This design was run with a modified .lib file in place of the original IHP SG13G2 PDK's. Gate delays, capacitances and power were changed (see the excerpt below), so these are not the results of the original IHP SG13G2. The PDK's .lef, .gds and wire RC files are unchanged.

## src/rtl/mux_pkg.sv

```systemverilog
// Shared constants for the registered N:1 bit multiplexer.
package mux_pkg;

  localparam int SEL_W_DEF = 2;
  localparam int N_DEF     = 2 ** SEL_W_DEF;

  localparam logic                 Y_RST   = 1'b0;
  localparam logic [SEL_W_DEF-1:0] SEL_RST = '0;

endpackage : mux_pkg

```

## src/rtl/mux_sel_comb.sv

```systemverilog
// Purely combinational N:1 bit select; every select code addresses a real input.
module mux_sel_comb #(
  parameter int SEL_W = mux_pkg::SEL_W_DEF,
  localparam int N    = 2 ** SEL_W
) (
  input  logic [N-1:0]     i,
  input  logic [SEL_W-1:0] s,
  output logic             y_next
);

  assign y_next = i[s];

endmodule : mux_sel_comb

```

## src/rtl/mux_4to1.sv

```systemverilog
// Registered N:1 bit multiplexer with select echo, valid flag and change pulse.
module mux_4to1
  import mux_pkg::*;
#(
  parameter int SEL_W = SEL_W_DEF,
  localparam int N    = 2 ** SEL_W
) (
  input  logic             clk,
  input  logic             rst,
  input  logic             en,
  input  logic [SEL_W-1:0] s,
  input  logic [N-1:0]     i,
  output logic             y,
  output logic [SEL_W-1:0] sel_q,
  output logic             valid,
  output logic             y_chg
);

  logic             y_next;
  logic             y_q, y_d;
  logic [SEL_W-1:0] sel_cap_q, sel_cap_d;
  logic             valid_q, valid_d;
  logic             chg_q, chg_d;

  mux_sel_comb #(.SEL_W(SEL_W)) u_sel (
    .i      (i),
    .s      (s),
    .y_next (y_next)
  );

  always_comb begin
    y_d       = y_q;
    sel_cap_d = sel_cap_q;
    valid_d   = valid_q;
    chg_d     = 1'b0;
    if (en) begin
      y_d       = y_next;
      sel_cap_d = s;
      valid_d   = 1'b1;
      // No change is reported against the reset value of y.
      chg_d     = valid_q && (y_next != y_q);
    end
  end

  always_ff @(posedge clk or posedge rst) begin
    if (rst) begin
      y_q       <= Y_RST;
      sel_cap_q <= SEL_W'(SEL_RST);
      valid_q   <= 1'b0;
      chg_q     <= 1'b0;
    end else begin
      y_q       <= y_d;
      sel_cap_q <= sel_cap_d;
      valid_q   <= valid_d;
      chg_q     <= chg_d;
    end
  end

  assign y     = y_q;
  assign sel_q = sel_cap_q;
  assign valid = valid_q;
  assign y_chg = chg_q;

endmodule : mux_4to1

```

## config.mk

```make
export PLATFORM = ihp-sg13g2
export DESIGN_NAME = mux_4to1
export DESIGN_NICKNAME = d
export VERILOG_FILES = /design/src/rtl/mux_pkg.sv /design/src/rtl/mux_sel_comb.sv /design/src/rtl/mux_4to1.sv
export SDC_FILE = /design/constraint.sdc
export NUM_CORES = 1
export LEC_CHECK = 0
export ABC_AREA = 0
export CAP_MARGIN = 20
export CORE_AREA = 20 20 83 86
export DETAILED_ROUTE_END_ITERATION = 8
export DIE_AREA = 0 0 103 106
export DONT_BUFFER_PORTS = 1
export LIB_FILES = /design/modified/sg13g2_stdcell_typ_1p20V_25C.lib
export PLACE_DENSITY = 0.3
export SYNTH_ARGS = -nofsm -noshare
export SYNTH_HDL_FRONTEND = slang
export SYNTH_SLANG_ARGS = --single-unit
```

## constraint.sdc

```tcl
create_clock -name clk -period 0.8 [get_ports clk]
set_clock_uncertainty 0.2 [all_clocks]
set_input_delay 0.12 -clock clk [delete_from_list [all_inputs] [get_ports clk]]
set_output_delay 0.12 -clock clk [all_outputs]
set_load 0.05 [all_outputs]
```

## ihp-sg13g2_excerpts/config.mk

```make
# Excerpt of ihp-sg13g2/config.mk
# The design's config.mk overrides what is set with ?=.
export DONT_USE_CELLS += \
sg13g2_lgcp_1 \
sg13g2_sighold \
sg13g2_slgcp_1 \
sg13g2_dfrbp_2
export MIN_ROUTING_LAYER    ?= Metal2
export MAX_ROUTING_LAYER    ?= Metal5
```

## ihp-sg13g2_excerpts/tech.lef

```lef
# Excerpt of ihp-sg13g2/lef/sg13g2_tech.lef
LAYER Metal1
  TYPE ROUTING ;
  DIRECTION HORIZONTAL ;
  PITCH 0.42 ;
  WIDTH 0.16 ;
END Metal1
LAYER Metal2
  TYPE ROUTING ;
  DIRECTION VERTICAL ;
  PITCH 0.48 ;
  WIDTH 0.20 ;
END Metal2
LAYER Metal3
  TYPE ROUTING ;
  DIRECTION HORIZONTAL ;
  PITCH 0.42 ;
  WIDTH 0.20 ;
END Metal3
LAYER Metal4
  TYPE ROUTING ;
  DIRECTION VERTICAL ;
  PITCH 0.48 ;
  WIDTH 0.20 ;
END Metal4
LAYER Metal5
  TYPE ROUTING ;
  DIRECTION HORIZONTAL ;
  PITCH 0.42 ;
  WIDTH 0.20 ;
END Metal5
# Excerpt of ihp-sg13g2/lef/sg13g2_stdcell.lef
SITE CoreSite
  CLASS CORE ;
  SIZE 0.48 BY 3.78 ;
END CoreSite
```

## ihp-sg13g2_excerpts/setRC.tcl

```tcl
# Excerpt of ihp-sg13g2/setRC.tcl
# kohm/um and pF/um, for estimates until the routed wires are extracted.
set_layer_rc -layer Metal2 -resistance 2.53519E-03 -capacitance 1.69121E-04
set_layer_rc -layer Metal3 -resistance 1.54329E-03 -capacitance 1.82832E-04
set_layer_rc -layer Metal4 -resistance 6.31424E-04 -capacitance 1.66454E-04
set_layer_rc -layer Metal5 -resistance 6.84051E-04 -capacitance 8.57431E-05
set_wire_rc -signal -resistance 2.07259E-03 -capacitance 1.73072E-04
set_wire_rc -clock -resistance 2.48603E-03 -capacitance 1.44812E-04
```

## ihp-sg13g2_excerpts/modified/cells.lib

```liberty
/* Modified .lib (not the original IHP SG13G2 values) */
/* An excerpt, not the whole library; the values are the modified ones that the flow read. Cells:
   for some kinds of gate, the type with the most total area after synthesis of the first run. It
   also covers part of the worst setup path after synthesis of the first run. Some of that path's
   arcs have their delay table, with only the index points near the path's slews and loads. Where
   several tables fit an arc's edges, the slowest sets its delay; tables that set no delay on this
   path are left out. The other tables are samples, cut to their first index points. Other cells,
   attributes and tables are omitted. */
/* /design/modified/sg13g2_stdcell_typ_1p20V_25C.lib (modified) */
library (sg13g2_stdcell_typ_1p20V_25C) {
  delay_model : table_lookup;
  capacitive_load_unit (1,pf);
  leakage_power_unit : "1pW";
  time_unit : "1ns";
  voltage_unit : "1V";
  nom_voltage : 1.2;
  power_lut_template (POWER_7x7ds1) {
    variable_1 : input_transition_time;
    variable_2 : total_output_net_capacitance;
  }
  lu_table_template (TIMING_DELAY_7x7ds1) {
    variable_1 : input_net_transition;
    variable_2 : total_output_net_capacitance;
  }
  power_lut_template (passive_POWER_7x1ds1) {
    variable_1 : input_transition_time;
  }
  cell (sg13g2_and3_1) {
    area : 12.7008;
    cell_leakage_power : 79.1975;
    pin (X) {
      direction : "output";
      function : "(A*B*C)";
      max_capacitance : 0.3;
      timing () {
        related_pin : "C";
        timing_sense : positive_unate;
        timing_type : combinational;
        cell_rise (TIMING_DELAY_7x7ds1) {
          index_1 ("0.0186, 0.0966, 0.174");
          index_2 ("0.001, 0.0234");
          values ( \
            "0.0741355, 0.128393", \
            "0.09504, 0.149768", \
            "0.110001, 0.165779" \
          );
        }
      }
    }
    pin (A) {
      direction : "input";
      capacitance : 0.00276393;
    }
    pin (B) {
      direction : "input";
      capacitance : 0.00274071;
    }
    pin (C) {
      direction : "input";
      capacitance : 0.0027495;
    }
  }
  cell (sg13g2_dfrbpq_1) {
    area : 48.9888;
    cell_leakage_power : 260.363;
    pin (Q) {
      direction : "output";
      function : "IQ";
      max_capacitance : 0.3;
      timing () {
        related_pin : "CLK";
        timing_sense : non_unate;
        timing_type : rising_edge;
        cell_rise (TIMING_DELAY_7x7ds1) {
          index_1 ("0.0186, 0.0966");
          index_2 ("0.039, 0.0648");
          values ( \
            "0.349631, 0.444499", \
            "0.400137, 0.494533" \
          );
        }
      }
    }
    pin (CLK) {
      direction : "input";
      capacitance : 0.00324053;
      internal_power () {
        rise_power (passive_POWER_7x1ds1) {
          index_1 ("0.0186, 0.0966");
          values ( \
            "0.0108259, 0.0104473" \
          );
        }
      }
    }
    pin (D) {
      direction : "input";
      capacitance : 0.00166096;
    }
    pin (RESET_B) {
      direction : "input";
      capacitance : 0.00595139;
    }
    ff (IQ,IQN) {
      clear : "RESET_B'";
      clocked_on : "CLK";
      next_state : "D";
    }
  }
  cell (sg13g2_inv_1) {
    area : 5.4432;
    cell_leakage_power : 32.7617;
    pin (Y) {
      direction : "output";
      function : "!(A)";
      max_capacitance : 0.3;
      timing () {
        related_pin : "A";
        timing_sense : negative_unate;
        timing_type : combinational;
        cell_rise (TIMING_DELAY_7x7ds1) {
          index_1 ("0.0186, 0.0966, 0.174");
          index_2 ("0.001, 0.0234, 0.039");
          values ( \
            "0.0240607, 0.0993294, 0.14992", \
            "0.0466051, 0.149033, 0.20164", \
            "0.0578674, 0.188405, 0.247147" \
          );
        }
      }
    }
    pin (A) {
      direction : "input";
      capacitance : 0.00335492;
    }
  }
  cell (sg13g2_mux2_2) {
    area : 19.9584;
    cell_leakage_power : 225.783;
    pin (X) {
      direction : "output";
      function : "(!S*A0)+(S*A1)";
      max_capacitance : 0.6;
      timing () {
        related_pin : "A0";
        timing_sense : positive_unate;
        timing_type : combinational;
        cell_rise (TIMING_DELAY_7x7ds1) {
          index_1 ("0.0186, 0.0966");
          index_2 ("0.001, 0.0468");
          values ( \
            "0.0747095, 0.139242", \
            "0.105982, 0.170886" \
          );
        }
      }
      internal_power () {
        related_pin : "S";
        rise_power (POWER_7x7ds1) {
          index_1 ("0.0186, 0.0966");
          index_2 ("0.001, 0.0468, 0.078");
          values ( \
            "0.00757112, 0.00802595, 0.00807651", \
            "0.00755188, 0.00797456, 0.00801403" \
          );
        }
      }
    }
    pin (A0) {
      direction : "input";
      capacitance : 0.00302157;
    }
    pin (A1) {
      direction : "input";
      capacitance : 0.00313404;
    }
    pin (S) {
      direction : "input";
      capacitance : 0.00549598;
    }
  }
  cell (sg13g2_or2_1) {
    area : 9.072;
    cell_leakage_power : 42.5112;
    pin (X) {
      direction : "output";
      function : "(A+B)";
      max_capacitance : 0.3;
      timing () {
        related_pin : "A";
        timing_sense : positive_unate;
        timing_type : combinational;
        cell_rise (TIMING_DELAY_7x7ds1) {
          index_1 ("0.0186, 0.0966, 0.174");
          index_2 ("0.001, 0.0234");
          values ( \
            "0.0766587, 0.166384", \
            "0.127201, 0.217638", \
            "0.159796, 0.251415" \
          );
        }
      }
    }
    pin (A) {
      direction : "input";
      capacitance : 0.00251812;
    }
    pin (B) {
      direction : "input";
      capacitance : 0.00234306;
    }
  }
  cell (sg13g2_xor2_1) {
    area : 14.5152;
    cell_leakage_power : 114.587;
    pin (X) {
      direction : "output";
      function : "(A^B)";
      max_capacitance : 0.3;
      timing () {
        related_pin : "A";
        timing_sense : positive_unate;
        timing_type : combinational;
        when : "!B";
        cell_rise (TIMING_DELAY_7x7ds1) {
          index_1 ("0.174, 0.3294");
          index_2 ("0.001, 0.0234, 0.039");
          values ( \
            "0.101545, 0.202241, 0.271019", \
            "0.129454, 0.229597, 0.298197" \
          );
        }
      }
      internal_power () {
        related_pin : "B";
        rise_power (POWER_7x7ds1) {
          index_1 ("0.0186, 0.0966, 0.174");
          index_2 ("0.001, 0.0234, 0.039");
          values ( \
            "0.00727312, 0.00684456, 0.00662301", \
            "0.00655986, 0.00650303, 0.00635989", \
            "0.00640055, 0.00642222, 0.00631717" \
          );
        }
      }
    }
    pin (A) {
      direction : "input";
      capacitance : 0.00586018;
    }
    pin (B) {
      direction : "input";
      capacitance : 0.00523832;
    }
  }
}
```

The following results are with the modified .lib, not the original.
The excerpt's cells in the synthesized netlist of the first run --
Cells by type:
- dfrbpq_1 | number 5, area of all instances 244.9 µm²
- mux2_2 | number 2, area of all instances 39.9 µm²
- xor2_1 | number 1, area of all instances 14.5 µm²
- and3_1 | number 1, area of all instances 12.7 µm²
- or2_1 | number 1, area of all instances 9.1 µm²
- inv_1 | number 1, area of all instances 5.4 µm²
- types not in the excerpt (2) | number 2, area of all instances 56.2 µm²
- all cells | number 13, area of all instances 382.8 µm²

Slew, load and delay along the worst setup path after synthesis of the first run --
Ideal clock, no wire load.
Launch: path type register -> register, launch clock arrival 0.0000 ns
Arcs:
- dfrbpq_1 | timing arc CLK->Q, transitions rise->rise, slew at the input 0.0000 ns, output load 0.0590 pF, arc delay 0.4112 ns, output arrival 0.4112 ns
- xor2_1 | timing arc A->X, transitions rise->rise, slew at the input 0.3244 ns, output load 0.0028 pF, arc delay 0.1366 ns, output arrival 0.5478 ns
- and3_1 | timing arc C->X, transitions rise->rise, slew at the input 0.0624 ns, output load 0.0016 pF, arc delay 0.0875 ns, output arrival 0.6353 ns
End of the path: data arrival time 0.6353 ns, data required time 0.4454 ns, path slack -0.1898 ns

The following results are with the modified .lib, not the original.
==> key figures, run 1 <==
Run status
  – Status: finished, violations left
  – Failing checks: negative hold slack, negative setup slack

Detailed routing
  – Antenna Violating Nets Remaining: 0
  – DRT iter0 DRCs: 6
  – Vias: roughly 150
  – Drt total wl: 876 um
  – DRT Pass-1 Iters: 2
  – Metal2 Routed Length: 218 um
  – Wire length on Metal3: ~660 um
  – WL Metal4: 0 um
  – Via-to-Cell Ratio: 5.41
  – Avg WL per Cell: between 30 and 40 um
  – DR DRC count: 0

Synthesis
  – Register bit total from synthesis: 5
  – Synth top area share: 64.0%
  – Synth area leaders: dfrbpq_1, mux2_2, mux4_1
  – Synth warn: 1
  – Netlist cell types: 8
  – Syn_area_per_cell: 29.4 um2
  – Main synth FF type: dfrbpq_1
  – Mapped Cells: 13
  – Mapped Area: about 380 um2
  – Sequential share of the synthesized area: between 60% and 70%
  – Most instantiated library cell after synthesis: dfrbpq_1
  – Mapped Nets: 22
  – Commonest cells in the netlist: dfrbpq_1, mux2_2
  – Largest area contributor in the netlist: dfrbpq_1

Layout
  – Share of cells above drive strength 1: between 50% and 60%
  – Area delta synth->final: 56.4%
  – Finished Layout Cells: 27
  – Area of the multi-input gates: roughly 130 um2
  – Diodes inserted: 0
  – FF+latch area: roughly 250 um2
  – Fill count: between 200 and 300
  – Nets: 37

Placement
  – RePlAce Congestion: a little under 0.6
  – Cells after DPL: 19
  – I/O Buffers: 0

STA
  – Slew Viols, Final: 0
  – Total negative setup slack: -0.151 ns
  – RSZ-0062 raised after global routing: true
  – Max Clk Rate: 1170 MHz
  – Slew HR: between 90 and 100%
  – Final hold vios: 5
  – Pins over their fanout limit: 0
  – Worst Tran Pin Value: between 0.15 and 0.2 ns
  – Worst Hold Margin: -0.130 ns
  – Count of final setup violators: 6
  – Min Tclk post-route: 0.854 ns
  – Period utilisation layout: 107%
  – Worst setup margin: -0.0543 ns

Floorplan
  – Starting Density: approximately a tenth
  – # rows: 16
  – Die height: 106 um
  – Die width: 103 um
  – Die ar.: 10900 um2
  – Core box area: between 3000 and 4000 um2
  – Tap Count: 0
  – IO Pins: 14

Global route
  – Vias in the first global route: between 150 and 200
  – First-pass GRT wire length: ~1300 um
  – Initial antenna violation count: 0
  – Tot GR Track Use: between 1 and 1.5%
  – GR Util Metal2: about 1.5%
  – Metal3 usage: roughly 3.6%
  – GR peak layer: Metal3
  – Largest net degree at the start of global routing: 6
  – Grt Metal4 use: 0%
  – Total gr overflow: 0

Power
  – Peak VDD IR: just under 8 mV
  – PD cells: 1010 nW/um2
  – P_leak: roughly 95 nW
  – Design Power: just over 0.6 mW

Clock tree
  – Clock root buffer master: buf_2
  – Num CTS Buffers: 3
  – Reg clk slew, reported paths: roughly 0.040 ns
  – CTS H-tree lvls: 1
  – CTS tree: done
  – CTS Hold Buffers Added: 2
  – Longest Clk Path Bufs: 2
  – Worst-Skew Late Latency: 0.14 ns
  – CTS Sinks: 5

Worst setup path
  – CP Class: register to output pin
  – Critical path required time: 0.48 ns
  – Crit path arrival time: 0.53 ns
  – Critical Path End Type: output pin
  – CP max FO: 2
  – Worst Setup Start Kind: register
  – R2R cell count: 3

Min path
  – Hold depth: 1
  – Worst hold path type: input port to register

Flow run
  – # Max-Cap Violations: 0
[flip-flops by register name, summed over array words and instances (netlist names)]
signal,flops
sel_q,2
y,1
y_chg,1
valid,1
[cells by family after synthesis]
kind of cell / share of synthesized area [%]
flip-flops: 64.0
multiplexers: 25.1
AND/OR/NAND/NOR: 5.69
XOR/XNOR: 3.79
buffers and inverters: 1.42
[layout make-up]
class                           count  share of cell area [%]
Sequential cell                     5                    42.1
Clock inverter                      1                   0.909
Multi-Input combinational cell      7                    22.1
Clock buffer                        3                    4.55
Inverter                            1                   0.909
Timing Repair Buffer               10                    29.4
[through the flow]
stage / setup WS (ns) / util (%) / instance area, um2
2_1_floorplan: -0.0723 / - / 390
3_3_place_gp: -0.000768 / 12.3 / 463
3_5_place_dp: -0.00781 / 12.3 / 463
4_1_cts: -0.0574 / 15.8 / 597
5_1_grt: -0.0900 / 15.9 / 599
6_report: -0.0543 / 15.9 / 599
[critical path: stages (launching register included)]
cell      delay [ns]
dfrbpq_2        0.25
buf_2           0.08
buf_8           0.08
[metal layers]
metal	vias up	part of all wire [%]
Metal5	-	0
Metal4	0	0
Metal3	0	75
Metal2	68	25
Metal1	78	-
[worst paths after layout]
check / startpoint / end / slack, ns
hold / removal: en / y_chg / -0.13
hold reg to reg: sel_q[1] / sel_q[1] / 0.20
setup reg to reg: y / y_chg / -0.02
setup / recovery: y / y / -0.05
min in group asynchronous: rst / sel_q[1] / 0.11
max in group asynchronous: rst / y_chg / 0.26
[where the power goes]
| group | switching, mW | internal (mW) |
|---|---|---|
| Clock | 0.0721 | 0.0485 |
| Combinational | 0.0638 | 0.0529 |
| Sequential | 0.0116 | 0.355 |
[layout by cell type (no fill, tap or decap)]
master         Yosys  layout
buf_1              0       1
and3_1             1       1
mux2_2             2       2
buf_8              0       5
mux4_1             1       1
xor2_1             1       1
or2_1              1       1
dfrbpq_2           0       4
inv_1              1       2
dlygate4sd3_1      0       2
dfrbpq_1           5       1
mux2_1             1       1
buf_2              0       5
[timing repair]
| action | 4_1_cts | 5_1_grt |
|---|---|---|
| resized for setup | 8 | 1 |
| endpoints found under the setup margin | 5 | 7 |
| pin swaps | 0 | 1 |
| endpoints found under the hold margin | 5 | 5 |
| setup buffers | 2 | 0 |
(Power assumes the default switching activity.)
==> inputs of run 2 (changes only) <==
CELL_PAD_IN_SITES_DETAIL_PLACEMENT = 1   (was default)
CELL_PAD_IN_SITES_GLOBAL_PLACEMENT = 1   (was default)
The following results are with the modified .lib, not the original.
==> key figures, run 2 (synthesis gave the netlist of run 1 again) <==
Layout
  – Diodes inserted: 0 (unchanged)
  – Finished Core Util: 16.1% (+0.24 points)
  – Max reg flops: 2 (unchanged)
  – Area of the multi-input gates: 132 um2 (unchanged)
  – FF+latch area: 254 um2 (+0.72%)
  – Area delta synth->final: 58.8%
  – Leading cell types in the layout, fill and taps excluded: buf_2, buf_8, dfrbpq_2
  – Fill count: 281 (+2.2%)
  – Share of cells above drive strength 1: 60.7% (+1.5 points)
  – Nets: 38 (+2.7%)
  – Final Cell Area: 608 um2 (+1.5%)

STA
  – Max Clk Rate: 1160 MHz (-0.90%)
  – Period utilisation layout: 108% (+0.97 points)
  – Pins over their fanout limit: 0 (unchanged)
  – Count of final setup violators: 6 (unchanged)
  – Worst setup margin: -0.0620 ns (-0.00776 ns)
  – Final hold vios: 5 (unchanged)
  – Slew HR: 92.3% (-0.43 points)
  – RSZ-0062 raised after global routing: true
  – Worst Tran Pin Value: 0.192 ns (+0.0107 ns)
  – Slew Viols, Final: 0 (unchanged)
  – Worst Hold Margin: -0.121 ns (+0.00979 ns)
  – Min Tclk post-route: 0.862 ns (+0.00776 ns)

Floorplan
  – Die ar.: 10900 um2 (unchanged)
  – Tap Count: 0 (unchanged)
  – IO Pins: 14 (unchanged)
  – Starting Density: 10.1% (unchanged)
  – Die width: 103 um (unchanged)
  – Die height: 106 um (unchanged)
  – # rows: 16 (unchanged)
  – Core box area: 3770 um2 (unchanged)

Worst setup path
  – CP Cell Sequence: buf_2, buf_8
  – Critical path required time: 0.48 ns (about the same)
  – FF-to-FF setup slack: -0.05 ns (-0.03 ns)
  – CP Class: register to output pin
  – Crit path arrival time: 0.54 ns (about the same)
  – Max incr delay on CP: 0.25 ns (about the same)
  – Crit path launch: y
  – CP max FO: 2 (unchanged)
  – Critical Path End Type: output pin
  – Worst Setup Start Kind: register
  – Crit-path slowest cell: dfrbpq_2
  – Reg-to-Reg Start: y

Detailed routing
  – Drt total wl: 954 um (+8.9%)
  – Avg WL per Cell: 34.1 um (+5.0%)
  – DRT iter0 DRCs: 15 (+9)
  – DRT Pass-1 Iters: 2 (unchanged)
  – Via-to-Cell Ratio: 5.25 (-2.9%)
  – Antenna Violating Nets Remaining: 0 (unchanged)
  – DR DRC count: 0 (unchanged)
  – Vias: 147 (+0.68%)

Clock tree
  – Clock root buffer master: buf_2
  – Worst-Skew Late Latency: 0.14 ns (about the same)
  – CTS tree: done
  – CTS Hold Buffers Added: 2 (unchanged)
  – Longest Clk Path Bufs: 2 (unchanged)
  – Reg clk slew, reported paths: 0.04 ns (about the same)
  – CTS H-tree lvls: 1 (unchanged)
  – Num CTS Buffers: 3 (unchanged)
  – CTS Sinks: 5 (unchanged)

Power
  – Peak VDD IR: 3.57 mV (-55%)
  – PD cells: 995 nW/um2 (-1.4%)
  – P_leak: 94.6 nW (-0.83%)

Global route
  – Tot GR Track Use: 1.39% (+0.039 points)
  – Vias in the first global route: 171 (-3.9%)
  – Largest net degree at the start of global routing: 6 (unchanged)
  – Total gr overflow: 0 (unchanged)
  – First-pass GRT wire length: 1270 um (-2.8%)
  – Initial antenna violation count: 0 (unchanged)

Placement
  – RePlAce Congestion: 0.591 (-0.12%)
  – DP Area: 463 um2 (unchanged)
  – I/O Buffers: 0 (unchanged)

Flow run
  – # Max-Cap Violations: 0 (unchanged)

Run status
  – Status: finished, violations left
  – Failing checks: negative hold slack, negative setup slack

Min path
  – Worst hold path type: input port to register
  – Hold path start: en
## run 2: path summary, 6_finish.rpt
path / end / depth (start not counted)
max: y / 2
min: y_chg / 1
max reg2reg: y_chg / 3
min reg2reg: sel_q[1] / 1
max in group asynchronous: y_chg / 1
min in group asynchronous: sel_q[0] / 1
## run 2: worst max-delay path: cells and delay by family, from the launching register on
kind | cells | cell delay [ns]
buffers and inverters | 2 | 0.16
flip-flops | 1 | 0.25
## run 2: per-layer routing
layer   share of wire, %  track usage (%)  vias to the layer above  routed length [um]
Metal1                 -                -                       80                   -
Metal2                31             1.75                       67                 299
Metal3                69             3.49                        0                 654
Metal4                 0                0                        0                   0
Metal5                 0                0                        -                   0
## run 2: area by class of cell
| class | count | area share, % |
|---|---|---|
| sequential | 5 | 41.8 |
| timing repair buffer | 11 | 30.1 |
| multi-input combinational | 7 | 21.8 |
| clock buffer | 3 | 4.48 |
| clock inverter | 1 | 0.896 |
| inverter | 1 | 0.896 |
## run 2: stage by stage
step / worst slack (ns) / cells / power, mW / TNS, ns
after floorplan: -0.0723 / 13 / 0.430 / -0.122
after global placement: -0.00363 / 19 / 0.461 / -0.00363
after detailed placement: -0.0198 / 19 / 0.464 / -0.0198
after CTS: -0.0723 / 28 / 0.614 / -0.241
after global routing: -0.0920 / 28 / 0.628 / -0.358
final: -0.0620 / 28 / 0.605 / -0.197
## run 2: repair_timing
item | CTS | global route
setup buffers | 3 | 0
pin swaps | 1 | 0
gates resized for setup | 10 | 0
endpoints found under the setup margin | 6 | 7
endpoints found under the hold margin | 5 | 5
## run 2: report_power, final
group / internal, mW / switching [mW]
Clock: 0.0484 / 0.0675
Sequential: 0.357 / 0.0114
Combinational: 0.0543 / 0.0660
==> inputs of run 3 (changes only) <==
CORE_AREA = 18 18 81 84   (was 20 20 83 86)
DIE_AREA = 0 0 99 102   (was 0 0 103 106)
The following results are with the modified .lib, not the original.
==> key figures, run 3 (synthesis gave the netlist of run 1 again) <==
Clock tree
  – Clock root buffer master: buf_2
  – Worst-Skew Late Latency: 0.14 ns (about the same)
  – CTS H-tree lvls: 1 (unchanged)
  – Longest Clk Path Bufs: 2 (unchanged)
  – CTS tree: done
  – CTS Sinks: 5 (unchanged)
  – CTS Hold Buffers Added: 2 (unchanged)
  – Num CTS Buffers: 3 (unchanged)
  – Reg clk slew, reported paths: 0.04 ns (about the same)

Worst setup path
  – Crit-path leading delay family: flip-flops
  – FF-to-FF setup slack: -0.05 ns (about the same)
  – Crit-path slowest cell: dfrbpq_2
  – Sum of buffers and inverters on the critical path: 2 (unchanged)
  – Worst reg2reg endpoint: y_chg
  – Worst Setup Start Kind: register
  – CP Class: register to output pin
  – Critical Path End Type: output pin
  – R2R cell count: 3 (unchanged)
  – Crit path launch: y
  – CP Cell Sequence: buf_2, buf_8
  – Reg-to-Reg Start: y
  – Max incr delay on CP: 0.25 ns (about the same)
  – CP max FO: 2 (unchanged)
  – Critical path required time: 0.48 ns (about the same)
  – Crit path arrival time: 0.54 ns (about the same)

Power
  – Design Power: 0.607 mW (+0.40%)
  – PD cells: 1000 nW/um2 (+0.70%)
  – Peak VDD IR: 4.58 mV (+28%)
  – P_leak: 101 nW (+6.5%)

Layout
  – Share of cells above drive strength 1: 57.1% (-3.6 points)
  – Area delta synth->final: 58.3%
  – Leading cell types in the layout, fill and taps excluded: buf_8, dfrbpq_2, buf_2, buf_1
  – Nets: 38 (unchanged)
  – Finished Layout Cells: 28 (unchanged)
  – Max reg flops: 2 (unchanged)
  – Diodes inserted: 0 (unchanged)

Global route
  – Tot GR Track Use: 1.48% (+0.094 points)
  – Largest net degree at the start of global routing: 6 (unchanged)
  – Total gr overflow: 0 (unchanged)
  – First-pass GRT wire length: 1370 um (+8.0%)
  – Vias in the first global route: 184 (+7.6%)
  – Initial antenna violation count: 0 (unchanged)

Flow run
  – # Max-Cap Violations: 0 (unchanged)

Floorplan
  – Die height: 102 um (-3.8%)
  – Tap Count: 0 (unchanged)
  – Die ar.: 10100 um2 (-7.5%)
  – IO Pins: 14 (unchanged)
  – Core box area: 4010 um2 (+6.2%)
  – # rows: 17 (+1)
  – Die width: 99 um (-3.9%)
  – Starting Density: 9.55% (-0.60 points)

STA
  – Worst setup margin: -0.0620 ns (+0.0000306 ns)
  – Count of final setup violators: 6 (unchanged)
  – RSZ-0062 raised after global routing: true
  – Min Tclk post-route: 0.862 ns (-0.0000306 ns)
  – Final hold vios: 5 (unchanged)
  – Max Clk Rate: 1160 MHz (about the same)
  – Period utilisation layout: 108% (about the same)
  – Slew HR: 92.4% (+0.12 points)
  – Pins over their fanout limit: 0 (unchanged)
  – Worst Hold Margin: -0.134 ns (-0.0137 ns)
  – Worst Tran Pin Value: 0.189 ns (-0.00298 ns)
  – Slew Viols, Final: 0 (unchanged)

Min path
  – Hold path start: en
  – Worst hold path type: input port to register
  – Hold EP: y_chg
  – Hold depth: 1 (unchanged)

Detailed routing
  – Avg WL per Cell: 34.3 um (+0.73%)
  – DRT iter0 DRCs: 3 (-12)
  – Antenna Violating Nets Remaining: 0 (unchanged)
  – DRT Pass-1 Iters: 4 (+2)
  – Via-to-Cell Ratio: 5.57 (+6.1%)
  – DR DRC count: 0 (unchanged)
  – Vias: 156 (+6.1%)
  – Drt total wl: 961 um (+0.73%)

Run status
  – Status: finished, violations left
  – Failing checks: negative hold slack, negative setup slack

Placement
  – DP HPWL: roughly 730 um
  – I/O Buffers: 0 (unchanged)
  – RePlAce Congestion: 0.533 (-9.9%)
  – Cells after DPL: 19 (unchanged)
==> run 3: cell types whose count changed in the layout (fill, tap and decap cells not counted) <==
| cell | before | now |
|---|---|---|
| buf_2 | 5 | 4 |
| buf_1 | 2 | 3 |
==> run 3: metrics by stage <==
| step | util [%] | hold slack, ns | setup slack [ns] | cell area (um2) | TNS [ns] |
|---|---|---|---|---|---|
| after CTS | 14.9 | -0.135 | -0.0679 | 597 | -0.261 |
| final | 15.1 | -0.134 | -0.0620 | 606 | -0.195 |
| after global placement | 11.5 | 0.0112 | -0.00615 | 463 | -0.00615 |
| after floorplan | - | 0.00630 | -0.0723 | 390 | -0.122 |
| after global routing | 15.1 | -0.142 | -0.0901 | 606 | -0.418 |
| after detailed placement | 11.5 | 0.0157 | -0.0163 | 463 | -0.0163 |
==> run 3: what timing repair did <==
action,in CTS,in global routing
resized for setup,8,1
setup buffers,2,1
endpoints found under the setup margin,5,7
hold endpoints to repair,5,5
==> run 3: area by class of cell <==
type,count,area (um2)
fill,303,3400
sequential,5,254
timing repair buffer,11,181
multi-input combinational,7,132
clock buffer,3,27.2
clock inverter,1,5.44
inverter,1,5.44
==> run 3: how the worst max path moves through the flow <==
stage / to / slack, ns / depth (start not counted)
finish: y / -0.06 / 2
global placement: y_chg / -0.006 / 3
floorplan: y_chg / -0.07 / 2
CTS: y / -0.07 / 2
global route: y_chg / -0.09 / 3
detailed placement: y_chg / -0.02 / 3
==> run 3: worst reg2reg max path, stage delays in order, from the launching register on <==
cell and delay, ns:
dfrbpq_2 0.25, buf_1 0.09, xor2_1 0.08, and3_1 0.09
==> run 3: where the power goes <==
part           internal (mW)  total [mW]  switching (mW)
Combinational         0.0523       0.117          0.0647
Sequential             0.357       0.368          0.0111
Clock                 0.0485       0.122          0.0737
==> run 3: layer usage <==
metal,wire (um),GRT usage (%)
Metal2,309,1.83
Metal3,651,3.83
Metal4,0,0
Metal5,0,0
